$ cat src/rtl/tail_light_ctrl_if.sv
// Switch/timer/lamp bundle for the tail-light sequencer.
// The master side drives requests and ticks; the slave side returns clear, lamps and status.
interface tail_light_ctrl_if #(
  parameter int SEQ_W = 8
);
  logic             left;
  logic             right;
  logic             haz;
  logic             tick;
  logic             timer_clear;
  logic [5:0]       lights;
  logic             active;
  logic [SEQ_W-1:0] seq_count;

  modport master (
    output left, right, haz, tick,
    input  timer_clear, lights, active, seq_count
  );

  modport slave (
    input  left, right, haz, tick,
    output timer_clear, lights, active, seq_count
  );
endinterface

$ cat src/rtl/tail_light_ctrl.sv
// Thunderbird tail-light sequencer: lamps/active/seq_count update one clk after the decision cycle.
// No backpressure; timer_clear is a same-cycle Mealy output to restart the step timer.
module tail_light_ctrl #(
  parameter bit GAP_EN = 1'b1,
  parameter int SEQ_W  = 8
) (
  input  logic              clk,
  input  logic              reset,
  tail_light_ctrl_if.slave  bus
);

  typedef enum logic [3:0] {
    IDLE, L1, L2, L3, R1, R2, R3, LR3, GAP
  } state_t;

  state_t           state, state_nx;
  logic [5:0]       lights_q, lights_nx;
  logic             active_q;
  logic [SEQ_W-1:0] seq_q;
  logic             seq_inc;
  logic             hz, lf, rt;
  logic             in_seq;

  assign hz = bus.haz | (bus.left & bus.right);
  assign lf = bus.left & ~hz;
  assign rt = bus.right & ~hz;

  // Only the directional patterns can be preempted; LR3 and GAP ignore hz.
  assign in_seq = (state == L1) || (state == L2) || (state == L3) ||
                  (state == R1) || (state == R2) || (state == R3);

  always_comb begin
    state_nx        = state;
    seq_inc         = 1'b0;
    bus.timer_clear = reset;
    case (state)
      IDLE: begin
        if (hz) begin
          state_nx        = LR3;
          bus.timer_clear = 1'b1;
        end else if (lf) begin
          state_nx        = L1;
          bus.timer_clear = 1'b1;
        end else if (rt) begin
          state_nx        = R1;
          bus.timer_clear = 1'b1;
        end
      end
      L1:  if (bus.tick) state_nx = L2;
      L2:  if (bus.tick) state_nx = L3;
      R1:  if (bus.tick) state_nx = R2;
      R2:  if (bus.tick) state_nx = R3;
      L3, R3, LR3: begin
        if (bus.tick) begin
          if (GAP_EN) begin
            state_nx = GAP;
          end else begin
            state_nx = IDLE;
            seq_inc  = 1'b1;
          end
        end
      end
      GAP: begin
        if (bus.tick) begin
          state_nx = IDLE;
          seq_inc  = 1'b1;
        end
      end
      default: state_nx = IDLE;
    endcase
    // Preemption overrides any tick-driven step in the same cycle.
    if (in_seq && hz) begin
      state_nx        = LR3;
      seq_inc         = 1'b0;
      bus.timer_clear = 1'b1;
    end
  end

  always_comb begin
    lights_nx = 6'b000000;
    case (state_nx)
      L1:      lights_nx = 6'b001000;
      L2:      lights_nx = 6'b011000;
      L3:      lights_nx = 6'b111000;
      R1:      lights_nx = 6'b000100;
      R2:      lights_nx = 6'b000110;
      R3:      lights_nx = 6'b000111;
      LR3:     lights_nx = 6'b111111;
      default: lights_nx = 6'b000000;
    endcase
  end

  always_ff @(posedge clk) begin
    if (reset) begin
      state    <= IDLE;
      lights_q <= 6'b000000;
      active_q <= 1'b0;
      seq_q    <= '0;
    end else begin
      state    <= state_nx;
      lights_q <= lights_nx;
      active_q <= (state_nx != IDLE);
      if (seq_inc) seq_q <= seq_q + 1'b1;
    end
  end

  assign bus.lights    = lights_q;
  assign bus.active    = active_q;
  assign bus.seq_count = seq_q;

endmodule

$ cat src/flat_wrapper.sv
// flat-port wrapper written by rule: the top's interface ports become plain ports
module tail_light_ctrl_flat 
#(
  parameter bit GAP_EN = 1'b1,
  parameter int SEQ_W  = 8
)
  (clk, reset, bus_left, bus_right, bus_haz, bus_tick, bus_timer_clear, bus_lights, bus_active, bus_seq_count);
  tail_light_ctrl_if #(.SEQ_W(SEQ_W)) bus_i ();
  input  logic clk;
  input  logic reset;
  input wire logic [$bits(bus_i.left)-1:0] bus_left;
  input wire logic [$bits(bus_i.right)-1:0] bus_right;
  input wire logic [$bits(bus_i.haz)-1:0] bus_haz;
  input wire logic [$bits(bus_i.tick)-1:0] bus_tick;
  output wire logic [$bits(bus_i.timer_clear)-1:0] bus_timer_clear;
  output wire logic [$bits(bus_i.lights)-1:0] bus_lights;
  output wire logic [$bits(bus_i.active)-1:0] bus_active;
  output wire logic [$bits(bus_i.seq_count)-1:0] bus_seq_count;
  assign bus_i.left = bus_left;
  assign bus_i.right = bus_right;
  assign bus_i.haz = bus_haz;
  assign bus_i.tick = bus_tick;
  assign bus_timer_clear = bus_i.timer_clear;
  assign bus_lights = bus_i.lights;
  assign bus_active = bus_i.active;
  assign bus_seq_count = bus_i.seq_count;
  tail_light_ctrl #(.GAP_EN(GAP_EN), .SEQ_W(SEQ_W)) u_core (.clk(clk), .reset(reset), .bus(bus_i));
endmodule
$ cat config.mk
export PLATFORM = ihp-sg13g2
export DESIGN_NAME = tail_light_ctrl_flat
export DESIGN_NICKNAME = d
export VERILOG_FILES = /design/src/rtl/tail_light_ctrl_if.sv /design/src/rtl/tail_light_ctrl.sv /design/src/flat_wrapper.sv
export SDC_FILE = /design/constraint.sdc
export NUM_CORES = 1
export LEC_CHECK = 0
export BUFFER_PORTS_ARGS = -buffer_cell sg13g2_buf_2
export CAP_MARGIN = 20
export CORE_AREA = 18 18 81 84
export CTS_CLUSTER_DIAMETER = 50
export DETAILED_ROUTE_END_ITERATION = 10
export DIE_AREA = 0 0 99 102
export GPL_TIMING_DRIVEN = 0
export PLACE_DENSITY_LB_ADDON = 0.25
export SLEW_MARGIN = 10
export SYNTH_ARGS = -nofsm -noshare
export SYNTH_HDL_FRONTEND = slang
export SYNTH_SLANG_ARGS = --single-unit
$ cat constraint.sdc
create_clock -name clk -period 1.25 [get_ports clk]
set_input_delay 0.25 -clock clk [delete_from_list [all_inputs] [get_ports clk]]
set_output_delay 0.25 -clock clk [all_outputs]
set_load 0.1 [all_outputs]
$ cat ihp-sg13g2_excerpts/config.mk
# Excerpt of ihp-sg13g2/config.mk
# The design's config.mk overrides what is set with ?=.
export DONT_USE_CELLS += \
sg13g2_lgcp_1 \
sg13g2_sighold \
sg13g2_slgcp_1 \
sg13g2_dfrbp_2
export MIN_ROUTING_LAYER    ?= Metal2
export MAX_ROUTING_LAYER    ?= Metal5
$ cat ihp-sg13g2_excerpts/tech.lef
# Excerpt of ihp-sg13g2/lef/sg13g2_tech.lef
LAYER Metal2
  TYPE ROUTING ;
  DIRECTION VERTICAL ;
  PITCH 0.48 ;
  WIDTH 0.20 ;
END Metal2
LAYER Metal3
  TYPE ROUTING ;
  DIRECTION HORIZONTAL ;
  PITCH 0.42 ;
  WIDTH 0.20 ;
END Metal3
LAYER Metal4
  TYPE ROUTING ;
  DIRECTION VERTICAL ;
  PITCH 0.48 ;
  WIDTH 0.20 ;
END Metal4
LAYER Metal5
  TYPE ROUTING ;
  DIRECTION HORIZONTAL ;
  PITCH 0.42 ;
  WIDTH 0.20 ;
END Metal5
# Excerpt of ihp-sg13g2/lef/sg13g2_stdcell.lef
SITE CoreSite
  CLASS CORE ;
  SIZE 0.48 BY 3.78 ;
END CoreSite
$ cat ihp-sg13g2_excerpts/setRC.tcl
# Excerpt of ihp-sg13g2/setRC.tcl
# kohm/um and pF/um, for estimates until the routed wires are extracted.
set_layer_rc -layer Metal2 -resistance 2.53519E-03 -capacitance 1.69121E-04
set_layer_rc -layer Metal3 -resistance 1.54329E-03 -capacitance 1.82832E-04
set_layer_rc -layer Metal4 -resistance 6.31424E-04 -capacitance 1.66454E-04
set_layer_rc -layer Metal5 -resistance 6.84051E-04 -capacitance 8.57431E-05
set_wire_rc -signal -resistance 2.07259E-03 -capacitance 1.73072E-04
set_wire_rc -clock -resistance 2.48603E-03 -capacitance 1.44812E-04
$ cat ihp-sg13g2_excerpts/cells.lib
/* Excerpt of the cell library that the flow read, with its values unchanged. Cells: for some kinds
   of gate, the type with the most total area after synthesis of the first run. It also covers part
   of the worst setup path after synthesis of the first run. Delay tables are given for some arcs of
   that path. Further tables are examples, with their first few index points only. Other cells,
   attributes and tables are omitted. */
/* ihp-sg13g2/lib/sg13g2_stdcell_typ_1p20V_25C.lib */
library (sg13g2_stdcell_typ_1p20V_25C) {
  delay_model : table_lookup;
  capacitive_load_unit (1,pf);
  leakage_power_unit : "1pW";
  time_unit : "1ns";
  voltage_unit : "1V";
  nom_temperature : 25;
  nom_voltage : 1.2;
  operating_conditions (sg13g2_stdcell_typ_1p20V_25C) {
    process : 1;
    temperature : 25;
    voltage : 1.2;
  }
  power_lut_template (POWER_7x7ds1) {
    variable_1 : input_transition_time;
    variable_2 : total_output_net_capacitance;
  }
  lu_table_template (TIMING_DELAY_7x7ds1) {
    variable_1 : input_net_transition;
    variable_2 : total_output_net_capacitance;
  }
  power_lut_template (passive_POWER_7x1ds1) {
    variable_1 : input_transition_time;
  }
  cell (sg13g2_a21o_1) {
    area : 12.7008;
    cell_leakage_power : 158.296;
    pin (X) {
      direction : "output";
      function : "((A1*A2)+B1)";
    }
    pin (A1) {
      direction : "input";
      capacitance : 0.00271758;
    }
    pin (A2) {
      direction : "input";
      capacitance : 0.00280734;
    }
    pin (B1) {
      direction : "input";
      capacitance : 0.00263163;
    }
  }
  cell (sg13g2_dfrbpq_1) {
    area : 48.9888;
    cell_leakage_power : 510.516;
    pin (Q) {
      direction : "output";
      function : "IQ";
      timing () {
        related_pin : "CLK";
        timing_sense : non_unate;
        timing_type : rising_edge;
        cell_rise (TIMING_DELAY_7x7ds1) {
          index_1 ("0.0186, 0.0966, 0.174, 0.3294, 0.6408, 1.263, 2.5074");
          index_2 ("0.001, 0.0234, 0.039, 0.0648, 0.108, 0.18, 0.3");
          values ( \
            "0.156312, 0.221556, 0.264872, 0.336742, 0.456284, 0.655461, 0.98727", \
            "0.193883, 0.259702, 0.303134, 0.374646, 0.494267, 0.693571, 1.02603", \
            "0.219552, 0.28525, 0.328671, 0.400172, 0.519756, 0.718981, 1.05283", \
            "0.258003, 0.323679, 0.367198, 0.438686, 0.558207, 0.75734, 1.0894", \
            "0.313349, 0.378983, 0.422406, 0.494019, 0.613563, 0.812697, 1.14462", \
            "0.389671, 0.455303, 0.498808, 0.570266, 0.689911, 0.889149, 1.22102", \
            "0.492522, 0.55849, 0.601935, 0.673454, 0.793027, 0.992345, 1.32417" \
          );
        }
      }
    }
    pin (CLK) {
      direction : "input";
      capacitance : 0.00276968;
      internal_power () {
        rise_power (passive_POWER_7x1ds1) {
          index_1 ("0.0186, 0.0966, 0.174");
          values ( \
            "0.0110468, 0.0106605, 0.0106869" \
          );
        }
      }
    }
    pin (D) {
      direction : "input";
      capacitance : 0.00141962;
    }
    pin (RESET_B) {
      direction : "input";
      capacitance : 0.00508666;
    }
    ff (IQ,IQN) {
      clear : "RESET_B'";
      clocked_on : "CLK";
      next_state : "D";
    }
  }
  cell (sg13g2_nand2_1) {
    area : 7.2576;
    pin (Y) {
      direction : "output";
      function : "!(A*B)";
      timing () {
        related_pin : "B";
        timing_sense : negative_unate;
        timing_type : combinational;
        cell_fall (TIMING_DELAY_7x7ds1) {
          index_1 ("0.0186, 0.0966, 0.174, 0.3294, 0.6408, 1.263, 2.5074");
          index_2 ("0.001, 0.0234, 0.039, 0.0648, 0.108, 0.18, 0.3");
          values ( \
            "0.0350609, 0.128175, 0.191859, 0.297118, 0.473446, 0.766725, 1.25585", \
            "0.0596944, 0.16506, 0.229528, 0.335047, 0.5114, 0.805367, 1.2942", \
            "0.0739712, 0.196359, 0.264002, 0.370969, 0.547623, 0.84148, 1.33094", \
            "0.0923331, 0.247586, 0.323694, 0.43819, 0.618674, 0.913244, 1.40263", \
            "0.116725, 0.327295, 0.421046, 0.55329, 0.750662, 1.05624, 1.54838", \
            "0.151386, 0.445147, 0.56843, 0.735453, 0.970356, 1.31214, 1.83084", \
            "0.202186, 0.606791, 0.781096, 1.00635, 1.30755, 1.72415, 2.31785" \
          );
        }
      }
    }
    pin (A) {
      direction : "input";
      capacitance : 0.00288593;
    }
    pin (B) {
      direction : "input";
      capacitance : 0.00297812;
    }
  }
  cell (sg13g2_nor2_1) {
    area : 7.2576;
    cell_leakage_power : 82.9235;
    pin (Y) {
      direction : "output";
      function : "!(A+B)";
      internal_power () {
        related_pin : "B";
        rise_power (POWER_7x7ds1) {
          index_1 ("0.0186, 0.0966, 0.174");
          index_2 ("0.001, 0.0234");
          values ( \
            "0.00214703, 0.00254861", \
            "0.00206685, 0.00230515", \
            "0.00221496, 0.00228389" \
          );
        }
      }
    }
    pin (A) {
      direction : "input";
      capacitance : 0.00304068;
    }
    pin (B) {
      direction : "input";
      capacitance : 0.00291906;
    }
  }
}
After elaboration in Yosys (flattened, before gate mapping)
Cells that the tools add are included.

Flip-flop bits (word level): 19. Bits of input ports: 6. Output and inout bits: 16. Logic and storage cells: 54.

Add/sub/neg operators: 1. Equality and inequality tests: 15. Muxes and demuxes: 20. Bitwise gates (word level): 5. Reductions and logical operators: 9.

Operators with widths (count): one-hot mux 6 bit (7 select lines) (1); two-way mux 4 bit (10); equality test 4 x 3 -> 1 bit (second input constant) (8); one-hot mux 4 bit (7 select lines) (1); equality test 4 x 2 -> 1 bit (second input constant) (4); adder 8 x 1 -> 8 bit (second input constant) (1); equality test 4 x 1 -> 1 bit (second input constant) (2); two-way mux 1 bit (8); logical OR 1 bit (5); equality test 4 bit (second input constant) (1); zero test 4 bit (1); nonzero test 4 bit (1); bitwise AND 1 bit (3); OR reduction 3 bit (1); logical AND 1 bit (1); NOT 1 bit (1); bitwise OR 1 bit (1).

Longest topological paths before layout
Gate-level depths: netlist of the first run.

Word-level depth: 11. Depth in mapped cells: 6. Depth with buffers taken out: 5.

Worst setup path after synthesis of the first run
OpenSTA, ideal clock, no wires.

Path type: register to register. From: register u_core.seq_q[0], in the netlist u_core.bus.seq_count[0]. To: register u_core.seq_q[7], in the netlist u_core.bus.seq_count[7]. Setup time: 0.118 ns. Arrival: 1.213 ns. Required time: 1.132 ns. Slack: -0.081 ns. Cell stages (with the launch flop): 6. Path buffers: 0. Clock period less this slack: 1.331 ns. Cells stage by stage: dfrbpq_1 -> nand3_1 -> nor3_2 -> and4_1 -> nand2_1 -> mux2_1.

Word-level cells in the longest chain between the ends: 1.

Ends and longest elaborated chain: from (decl) (line tail_light_ctrl.sv:19) `logic [SEQ_W-1:0] seq_q;`; from (signal assigned) (line tail_light_ctrl.sv:103) `if (seq_inc) seq_q <= seq_q + 1'b1;`; adder 8 x 1 -> 8 bit (line tail_light_ctrl.sv:103).

No other way between the ends. A chain may end at the register's enable or synchronous reset.

Worst setup path in the final report of the first run
From: register u_core.state[2]. To: register u_core.lights_q[5], in the netlist u_core.bus.lights[5].

Word-level cells in the longest chain between the ends: 10. Elaborated cells on any way between the ends: 35. Those cells by class: 15 x eq/ne; 12 x mux; 8 x reduce/logical.

Ends and longest elaborated chain: from (decl) (line tail_light_ctrl.sv:16) `state_t state, state_nx;`; from (signal assigned) (line tail_light_ctrl.sv:100) `state <= state_nx;`; parallel branches: the longest is 7 deep, another holds one-hot mux 4 bit (7 select lines); two-way mux 4 bit * (line tail_light_ctrl.sv:72) `if (in_seq && hz) begin`; equality test 4 x 3 -> 1 bit, or another cell as far along (line tail_light_ctrl.sv:81) `case (state_nx)`; one-hot mux 6 bit (7 select lines) * (line tail_light_ctrl.sv:81); to (signal assigned) (line tail_light_ctrl.sv:101) `lights_q <= lights_nx;`; to (decl) (line tail_light_ctrl.sv:17) `logic [5:0] lights_q, lights_nx;`.

Every way passes the cells marked *.

Cells and area after synthesis of the first run, for the excerpt's cell types
Instances and area: dfrbpq_1 (count 19, total area 930.8 sq um); nor2_1 (count 17, total area 123.4 sq um); a21o_1 (count 7, total area 88.9 sq um); nand2_1 (count 9, total area 65.3 sq um); other types (25) (count 66, total area 722.1 sq um); total (count 118, total area 1930.4 sq um).

Slew, load and delay along the worst setup path after synthesis of the first run
OpenSTA, ideal clock, no wires.

Path type: register to register. Launch clock arrival: 0.0000 ns.

Arc by arc: dfrbpq_1 (timing arc CLK -> Q, edge in and out rise -> rise, input transition 0.0000 ns, fanout 3, load 0.1087 pF, arc delay 0.4492 ns, arrival at the output 0.4492 ns); nand3_1 (timing arc A -> Y, edge in and out rise -> fall, input transition 0.4452 ns, fanout 2, load 0.0082 pF, arc delay 0.1929 ns, arrival at the output 0.6422 ns); nor3_2 (timing arc C -> Y, edge in and out fall -> rise, input transition 0.1569 ns, fanout 4, load 0.0139 pF, arc delay 0.1441 ns, arrival at the output 0.7863 ns); and4_1 (timing arc D -> X, edge in and out rise -> rise, input transition 0.1391 ns, fanout 2, load 0.0082 pF, arc delay 0.2058 ns, arrival at the output 0.9921 ns); nand2_1 (timing arc B -> Y, edge in and out rise -> fall, input transition 0.0687 ns, fanout 1, load 0.0050 pF, arc delay 0.0689 ns, arrival at the output 1.0611 ns); mux2_1 (timing arc S -> X, edge in and out fall -> rise, input transition 0.1035 ns, fanout 1, load 0.0014 pF, arc delay 0.1520 ns, arrival at the output 1.2131 ns).

Arrival: 1.2131 ns. Required time: 1.1319 ns. Slack: -0.0812 ns.

==> metrics, run 1 <==
crit path to u_core.bus.lights[5]; Least-Margin Pin Slew 0.259 ns; DR top layer Metal4; Metal4 wire length 279 microns; FF+latch count, synth 19; fin crit share 1.06; vias in the first global route 983; R2R Path End u_core.bus.lights[5]; Root Buffer buf_2; worst reg2reg path startpoint u_core.state[2]; Synth Flop Type dfrbpq_1; Hold-fix buffers, CTS 0; Arrival @ worst endpoint 1.39 ns; Ports 22; syn_area_per_cell 16.4 sq um; number of port buffers 20; DR vias 1019; power share of the clock group 0.145; CTS clock-pin slew for the worst setup and hold paths 0.06 ns; commonest non-fill, non-tap cell in the layout buf_2; Post-Syn Area 1930 sq um; pins over their fanout limit 0; yosys warns 1; ANT nets after route 0; CP required 1.31 ns; H-tree levels 2; routed wl Metal3 1500 microns; max-slew violations 0; Worst setup startpoint u_core.state[2]; Num CTS Buffers 5; DR vias/cell 5.45; Worst IR Drop VDD 5.40 mV; full die area 10100 sq um; antenna violations before repair 0; Antenna Cells 0; Worst Setup End Kind flop; Routed WL per cell 21.1 microns; Starting Density 0.481; Net Sw Power 0.000422 W; WL final 3950 microns; R2R cell count 8; Core ar. 4010 sq um; initial DRC count 119; type of the tightest min-delay check in -> reg; RSZ-0062 raised after global routing yes; CTS tree done; commonest non-fill, non-tap cells in the layout buf_2 (29), buf_1 (22), tiehi (19); DRC 0; final hold vios 0; R2R setup slack -0.07 ns; first-pass GRT wire length 6230 microns; Slew HR 0.897; Clock Sinks 19; max_cap viols 0; Logic pwr share 0.292; GRT overflow 0; Netlist cell types 29; violated checks setup timing; DP HPWL 2750 microns; Die Wd 99 microns; Worst Path Max Fanout 6; Rows 17; largest net degree at the start of global routing 9; fin crit period 1.32 ns; Placement Setup Slack -0.152 ns; Peak Freq 755 MHz; Final Wtd Congestion 0.474; total power 0.00158 W; CTS Buffer Depth 2; Seq/Total Area, Yosys 0.482; fraction of layout cells with a size suffix above 1 0.246; Worst Skew 0.00967 ns; status finished with violations; Worst-Skew Late Latency 0.19 ns; P per Cell Area 605 nW/um^2; kind of start point of the critical path flop; Pint 0.00116 W; fin worst setup slack -0.0743 ns; nets 192; Setup Viol. Count Final 6; Sw Share 0.267; Synth Instances 118; GR Util All Layers 0.0574; Seq pwr share 0.564; Metal2 Wirelength 2170 microns; Setup CP Type reg -> reg; Leak 104 nW; Die Span Y 102 microns; 1st-pass router iterations 4; fill cell count 205; Area growth syn-to-layout 35.2%; TAP cells 0
## layer usage
metal	GRT usage	up-vias
Metal1	-	534
Metal2	0.162	435
Metal3	0.0754	50
Metal4	0.000940	0
Metal5	0	-
## worst min path at each step
stage | end | startpoint | slack, ns | cells after the start
floorplan | u_core.state[2] | u_core.state[3] | 0.34 | 2
global placement | u_core.bus.seq_count[1] | u_core.bus.seq_count[1] | 0.32 | 2
detailed placement | u_core.state[2] | u_core.state[3] | 0.31 | 2
CTS | u_core.bus.seq_count[5] | reset | 0.25 | 3
global route | u_core.bus.seq_count[5] | reset | 0.24 | 3
finish | u_core.bus.seq_count[5] | reset | 0.26 | 3
## stage by stage
| step | TNS [ns] | instance area, sq um | util | std cells | hold slack (ns) |
|---|---|---|---|---|---|
| floorplan | 0 | 2070 | - | 136 | 0.341 |
| global placement | -0.266 | 2250 | 0.561 | 156 | 0.319 |
| detailed placement | -0.652 | 2300 | 0.574 | 163 | 0.315 |
| CTS | -0.0849 | 2550 | 0.637 | 181 | 0.247 |
| global route | -0.838 | 2610 | 0.651 | 187 | 0.238 |
| finish | -0.289 | 2610 | 0.651 | 187 | 0.258 |
## power by group through the flow
stage / clock network [W] / logic (W) / registers [W]
6_report: 0.000229 / 0.000461 / 0.000891
5_1_grt: 0.000269 / 0.000491 / 0.000891
4_1_cts: 0.000237 / 0.000431 / 0.000890
3_5_place_dp: 0 / 0.000362 / 0.000898
3_3_place_gp: 0 / 0.000350 / 0.000897
2_1_floorplan: 0 / 0.000172 / 0.00101
## kinds of logic (layout without fill, tap and decap cells)
family | count (synthesis) | after routing | synth area share
muxes | 2 | 2 | 0.0188
and+or+nand+nor | 60 | 60 | 0.281
DFF | 19 | 19 | 0.482
AOI/OAI and AO/OA | 20 | 20 | 0.117
other | 1 | 19 | 0.00376
buffers and inverters | 10 | 61 | 0.0517
xor gates and xnor gates | 6 | 6 | 0.0451
## Yosys cell counts (4+ instances only)
| library cell | instances | share of area |
|---|---|---|
| a21oi_1 | 4 | 0.019 |
| or2_1 | 4 | 0.019 |
| a21o_1 | 7 | 0.046 |
| nor2b_1 | 4 | 0.019 |
| dfrbpq_1 | 19 | 0.48 |
| nand2_1 | 9 | 0.034 |
| nand2b_1 | 5 | 0.023 |
| nor2_1 | 17 | 0.064 |
| o21ai_1 | 4 | 0.019 |
| and2_1 | 4 | 0.019 |
## area by class of cell
type | instances | area, sq um | area share
buffer | 6 | 78.0 | 0.0299
clock buffer | 7 | 59.9 | 0.0229
clock inverter | 1 | 5.44 | 0.00208
inverter | 3 | 16.3 | 0.00625
multi-input combinational | 88 | 902 | 0.345
sequential | 19 | 942 | 0.361
tie | 19 | 138 | 0.0528
timing repair buffer | 44 | 470 | 0.180
## worst max-delay path, cell delays in order (launching register included)
cell and delay (ns):
dfrbpq_2 0.21, buf_8 0.08, buf_16 0.07, buf_1 0.10, mux2_1 0.14, a21o_1 0.14
a221oi_1 0.22, nand2b_1 0.15, nor2_1 0.08
## repair_timing
action                                  4_1_cts  5_1_grt
setup buffers                                11        8
pin swaps                                     7        6
endpoints found under the setup margin       10       15
gates resized for setup                      18        5
gates cloned                                  0        0
## registers in the layout, summed over array words and instances, names as in the netlist
signal,count
u_core.bus.active,1
u_core.bus.lights,6
u_core.bus.seq_count,8
u_core.state,4
No activity file was read; power rests on OpenSTA's default activity.
==> run 2, diff against run 1 <==
- CTS_BUF_LIST: default -> sg13g2_buf_8 sg13g2_buf_16
- CTS_CLUSTER_SIZE: default -> 4
==> run 2 against run 1 <==
  * The flow still finishes with violations (setup timing)
  * Worst setup slack better by 0.015 ns
  * Combinational power shrank 2%
  * Clock skew fell by 0.0071 ns
  * Critical path depth is 1 higher
  * Via count is 2.8% higher
  * Sequential power is 0.8% higher
  * Cell area grew 1.7%
  * Wire length rose by 4.0%
  * Fmax increased by 1.2%
  * Clock power up 100%
  * Highest routed layer unchanged
==> metrics, run 2 (synthesized netlist as in run 1, its figures left out) <==
WL final 4110 microns (+4.0%); final hold vios 0 (unchanged); CP required 1.27 ns (-0.04 ns); fin crit share 1.05 (-0.0121); max_cap viols 0 (unchanged); kind of start point of the critical path flop; commonest non-fill, non-tap cells in the layout buf_2 (22), buf_1 (19), tiehi (19); GR Util All Layers 0.0532 (-0.00417); Least-Margin Pin Slew 0.271 ns (+0.0121 ns); Hold Crit Endpoint u_core.bus.seq_count[5]; P per Cell Area 682 nW/um^2 (+13%); number of port buffers 20 (unchanged); Antenna Cells 0 (unchanged); Ports 22 (unchanged); Die Wd 99 microns (unchanged); fraction of layout cells with a size suffix above 1 0.245 (-0.00142); Hold-fix buffers, CTS 0 (unchanged); status finished with violations; vias in the first global route 952 (-3.2%); 1st-pass router iterations 4 (unchanged); Num CTS Buffers 5 (unchanged); Area growth syn-to-layout 37.5%; Net Sw Power 0.000454 W (+7.5%); DRC 0 (unchanged); Arrival @ worst endpoint 1.33 ns (-0.06 ns); Worst IR Drop VDD 4.81 mV (-11%); fin crit period 1.31 ns (-0.0151 ns); H-tree levels 2 (unchanged); full die area 10100 sq um (unchanged); Final Wtd Congestion 0.474 (unchanged); first-pass GRT wire length 5910 microns (-5.1%); TAP cells 0 (unchanged); fin util 0.662 (+0.0109); Seq pwr share 0.496 (-0.068); CTS clock-pin slew for the worst setup and hold paths 0.03 ns (-0.03 ns); Leak 101 nW (-2.5%); nets 189 (-1.6%); pins over their fanout limit 0 (unchanged); RSZ-0062 raised after global routing yes; DP HPWL 2750 microns (unchanged); max-slew violations 0 (unchanged); Setup CP Type reg -> reg; commonest non-fill, non-tap cell in the layout buf_2; R2R cell count 9 (+1); R2R setup slack -0.06 ns (+0.02 ns); Worst-Skew Late Latency 0.14 ns (-0.05 ns); Pint 0.00136 W (+17%); Setup Viol. Count Final 3 (-3); placed cells 163 (unchanged); Sw Share 0.251 (-0.0167); R2R Path End u_core.bus.active; Starting Density 0.481 (unchanged); type of the tightest min-delay check in -> reg; Worst Setup End Kind flop; initial DRC count 148 (+24%); Die Span Y 102 microns (unchanged); Worst Path Max Fanout 5 (-1); antenna violations before repair 0 (unchanged); Slew HR 0.892 (-0.00484); fin worst setup slack -0.0592 ns (+0.0151 ns); Core ar. 4010 sq um (unchanged); Cell Count, Final, Fillers Out 184 (-1.6%); GRT overflow 0 (unchanged); Rows 17 (unchanged); hold path cells 3 (unchanged); Worst Skew 0.00261 ns (-0.00706 ns); Root Buffer buf_8; Clock Sinks 19 (unchanged); setup TNS -0.0994 ns (+0.190 ns); violated checks setup timing; Peak Freq 764 MHz (+1.2%); Worst setup startpoint u_core.state[2]; Largest register FFs 8 (unchanged); fill cell count 207 (+0.98%); hold_ws 0.317 ns (+0.0587 ns); power share of the clock group 0.254 (+0.109); ANT nets after route 0 (unchanged); largest net degree at the start of global routing 9 (unchanged); worst reg2reg path startpoint u_core.state[2]; hold path start reset; CTS tree done; Placement Setup Slack -0.152 ns (unchanged); Routed WL per cell 22.3 microns (+5.7%); Logic pwr share 0.251 (-0.041); DR vias 1048 (+2.8%); DR vias/cell 5.70 (+4.5%); CTS Buffer Depth 2 (unchanged)
run 2: changes by cell type in the layout (fill, tap and decap cells not counted), moves of 2 or more:
cell	before	now
buf_8	4	8
buf_2	29	22
buf_1	22	19
inv_1	4	6
run 2: layout make-up:
cell class | count | area [sq um] | share of cell area
flip-flops and latches | 19 | 942 | 0.355
multi-input cells | 88 | 911 | 0.343
repair buffers | 41 | 445 | 0.167
tie cells | 19 | 138 | 0.0519
clock buffers | 5 | 118 | 0.0444
plain buffers | 6 | 68.9 | 0.0260
clock inverters | 3 | 16.3 | 0.00615
inverters | 3 | 16.3 | 0.00615
run 2: metrics by stage:
step | total power (W) | area [sq um]
after CTS | 0.00176 | 2530
after global routing | 0.00188 | 2650
after floorplan | 0.00118 | 2070
final | 0.00181 | 2650
after detailed placement | 0.00126 | 2300
after global placement | 0.00125 | 2250
run 2: worst max-delay path by stage:
stage	endpoint	slack, ns	cells after the start
after floorplan	u_core.bus.seq_count[7]	0.10	5
after global placement	u_core.bus.active	-0.12	6
after detailed placement	u_core.bus.active	-0.15	7
after CTS	bus_timer_clear	-0.02	7
after global routing	u_core.bus.active	-0.12	9
final	u_core.bus.active	-0.06	9
run 2: timing repair:
| item | CTS | global route |
|---|---|---|
| setup buffers | 4 | 10 |
| endpoints found under the hold margin | 0 | 0 |
| pin swaps | 5 | 6 |
| gates cloned | 0 | 0 |
| resized for setup | 15 | 6 |
| endpoints found under the setup margin | 9 | 9 |
run 2: per-layer routing:
metal / up-vias / GRT usage / share of wire / routed length [microns]
Metal2: 468 / 0.147 / 0.55 / 2240
Metal5: - / 0 / 0 / 0
Metal1: 531 / - / - / -
Metal3: 49 / 0.0736 / 0.39 / 1600
Metal4: 0 / 0 / 0.066 / 271
run 2: power by group through the flow:
stage	clock network, W	registers (W)	logic (W)
after global routing	0.000499	0.000900	0.000483
after detailed placement	0	0.000898	0.000362
after global placement	0	0.000897	0.000350
final	0.000459	0.000898	0.000454
after CTS	0.000467	0.000896	0.000399
after floorplan	0	0.00101	0.000172
run 2: critical path: stages, from the launching register on:
cell and delay [ns]:
dfrbpq_2 0.20, buf_8 0.09, buf_16 0.07, buf_2 0.07
buf_1 0.11, or2_1 0.12, a21o_1 0.13, a22oi_1 0.15
nand4_1 0.16, nor2b_1 0.10
==> run 3, diff against run 2 <==
- TNS_END_PERCENT: default -> 1
==> run 3 against run 2 <==
  * The run still ends with setup timing unresolved
  * Clock skew hardly changed
  * Fmax is 4.2% higher
  * Core utilization is 0.63 points lower
  * Clock-buffer cell count stayed put
  * Global-route usage is 0.10 points lower
  * First-iteration DRC count is 16% lower
  * Wire length is 10% lower
  * Non-clock buffer count is 1 lower
  * Critical path type is now reg -> out
  * Largest cell class unchanged
==> metrics, run 3 (synthesized netlist as in run 1, its figures left out) <==
status finished with violations; violated checks setup timing; Rows 17 (unchanged); nets 188 (-0.53%); Worst-Skew Late Latency 0.14 ns (about the same); hold_ws 0.316 ns (-0.000760 ns); Reg area 942 sq um (unchanged); P per Cell Area 682 nW/um^2 (about the same); CTS clock-pin slew for the worst setup and hold paths 0.03 ns (about the same); Leak 101 nW (-0.30%); GRT busiest layer Metal2; Setup CP Type reg -> out; pins over their fanout limit 0 (unchanged); GR Util All Layers 0.0521 (-0.00104); RSZ-0062 raised after global routing yes; R2R cell count 6 (-3); R2R Path End u_core.bus.active; first-pass GRT wire length 5820 microns (-1.5%); Least-Margin Pin Slew 0.267 ns (-0.00442 ns); fill cell count 216 (+4.3%); fin crit period 1.26 ns (-0.0532 ns); GR Util Metal3 0.0743 (+0.000743); Multi-input gate area 893 sq um (-2.0%); vias in the first global route 935 (-1.8%); Core ar. 4010 sq um (unchanged); kind of start point of the critical path flop; Metal2 Resource Use GR 0.141 (-0.00564); fin crit share 1.00 (-0.0426); Worst Path Max Fanout 6 (+1); Antenna Cells 0 (unchanged); type of the tightest min-delay check in -> reg; Metal2 Wirelength 2030 microns (-9.3%); worst reg2reg path startpoint u_core.state[2]; Routed WL per cell 20.2 microns (-9.7%); full die area 10100 sq um (unchanged); DRC 0 (unchanged); Critical Path Slowest Stage Cell dfrbpq_2; DP HPWL 2780 microns (+0.95%); Ports 22 (unchanged); TAP cells 0 (unchanged); Area growth syn-to-layout 36.2%; Root Buffer buf_8; H-tree levels 2 (unchanged); Num CTS Buffers 5 (unchanged); Die Span Y 102 microns (unchanged); Clock Sinks 19 (unchanged); Arrival @ worst endpoint 1.01 ns (-0.32 ns); CTS tree done; Cell Count, Final, Fillers Out 183 (-0.54%); Slew HR 0.894 (+0.00176); max_cap viols 0 (unchanged); Worst IR Drop VDD 7.87 mV (+64%); DR vias/cell 5.31 (-6.7%); commonest non-fill, non-tap cell in the layout buf_2; Setup Viol. Count Final 1 (-2); Final Wtd Congestion 0.474 (unchanged); Worst Skew 0.00283 ns (+0.000220 ns); largest net degree at the start of global routing 9 (unchanged); crit-path cells buf_8 > buf_16 > nor3_2 > nor3_2 > nand2b_1 > a21o_1 > buf_8; fin worst setup slack -0.00599 ns (+0.0532 ns); Metal4 Track Usage GR 0 (unchanged); R2R setup slack 0.06 ns (+0.12 ns); Hold Crit Endpoint u_core.bus.seq_count[5]; number of port buffers 20 (unchanged); ANT nets after route 0 (unchanged); Starting Density 0.481 (unchanged); WL final 3690 microns (-10%); hold path start reset; CP required 1.00 ns (-0.27 ns); fraction of layout cells with a size suffix above 1 0.230 (-0.0151); DR vias 972 (-7.3%); hold path cells 3 (unchanged); Peak Freq 796 MHz (+4.2%); antenna violations before repair 0 (unchanged); GRT overflow 0 (unchanged); Largest register FFs 8 (unchanged); placed cells 163 (unchanged); Metal4 wire length 193 microns (-29%); CP peak stage delay 0.19 ns (about the same); initial DRC count 125 (-16%); Die Wd 99 microns (unchanged); CTS Buffer Depth 2 (unchanged); max-slew violations 0 (unchanged); final hold vios 0 (unchanged); Worst Setup End Kind output pin; routed wl Metal3 1460 microns (-8.3%); 1st-pass router iterations 4 (unchanged); commonest non-fill, non-tap cells in the layout buf_2 (22), tiehi (19), buf_1 (18)
run 3: cell type report:
type	instances	share of cell area
Buffer	6	0.0262
Clock buffer	5	0.0449
Clock inverter	3	0.00621
Inverter	3	0.00621
Multi-Input combinational cell	88	0.340
Sequential cell	19	0.358
Tie cell	19	0.0524
Timing Repair Buffer	40	0.166
run 3: worst max-delay path by stage:
stage	startpoint	end	slack (ns)	cells after the start
6_report	u_core.state[0]	bus_timer_clear	-0.006	7
5_1_grt	u_core.state[0]	bus_timer_clear	-0.06	7
4_1_cts	u_core.state[0]	bus_timer_clear	-0.02	7
3_5_place_dp	u_core.state[1]	u_core.bus.active	-0.15	7
3_3_place_gp	bus_left	u_core.bus.active	-0.12	6
2_1_floorplan	bus_left	bus_timer_clear	-0.007	4
run 3: repair_timing:
item,CTS,global route
endpoints found under the hold margin,0,0
pin swaps,4,4
setup endpoints to repair,10,9
hold buffers,0,0
resized for setup,13,6
setup buffers,2,11
run 3: metal layers:
layer | share of wire | up-vias
Metal3 | 0.40 | 40
Metal2 | 0.55 | 407
Metal1 | - | 525
Metal5 | 0 | -
Metal4 | 0.052 | 0
run 3: power by group:
part,switching [W],internal (W)
Sequential,0.0000133,0.000885
Combinational,0.000268,0.000163
Clock,0.000162,0.000301
Total,0.000444,0.00135
run 3: worst max-delay path, delay by kind of cell (launching register included):
family | cells | cell delay (ns)
AOI/OAI and AO/OA | 1 | 0.14
buffers and inverters | 3 | 0.26
DFF | 1 | 0.19
and+or+nand+nor | 3 | 0.28
run 3: through the flow:
step                      total power [W]  setup TNS, ns  instance area (sq um)  setup slack [ns]   util
after floorplan                   0.00118       -0.00671                   2070          -0.00671      -
after global placement            0.00125         -0.269                   2250            -0.124  0.561
after detailed placement          0.00126         -0.707                   2300            -0.155  0.573
after CTS                         0.00176        -0.0387                   2510           -0.0217  0.625
after global routing              0.00187         -0.123                   2630           -0.0592  0.656
final                             0.00179       -0.00599                   2630          -0.00599  0.656
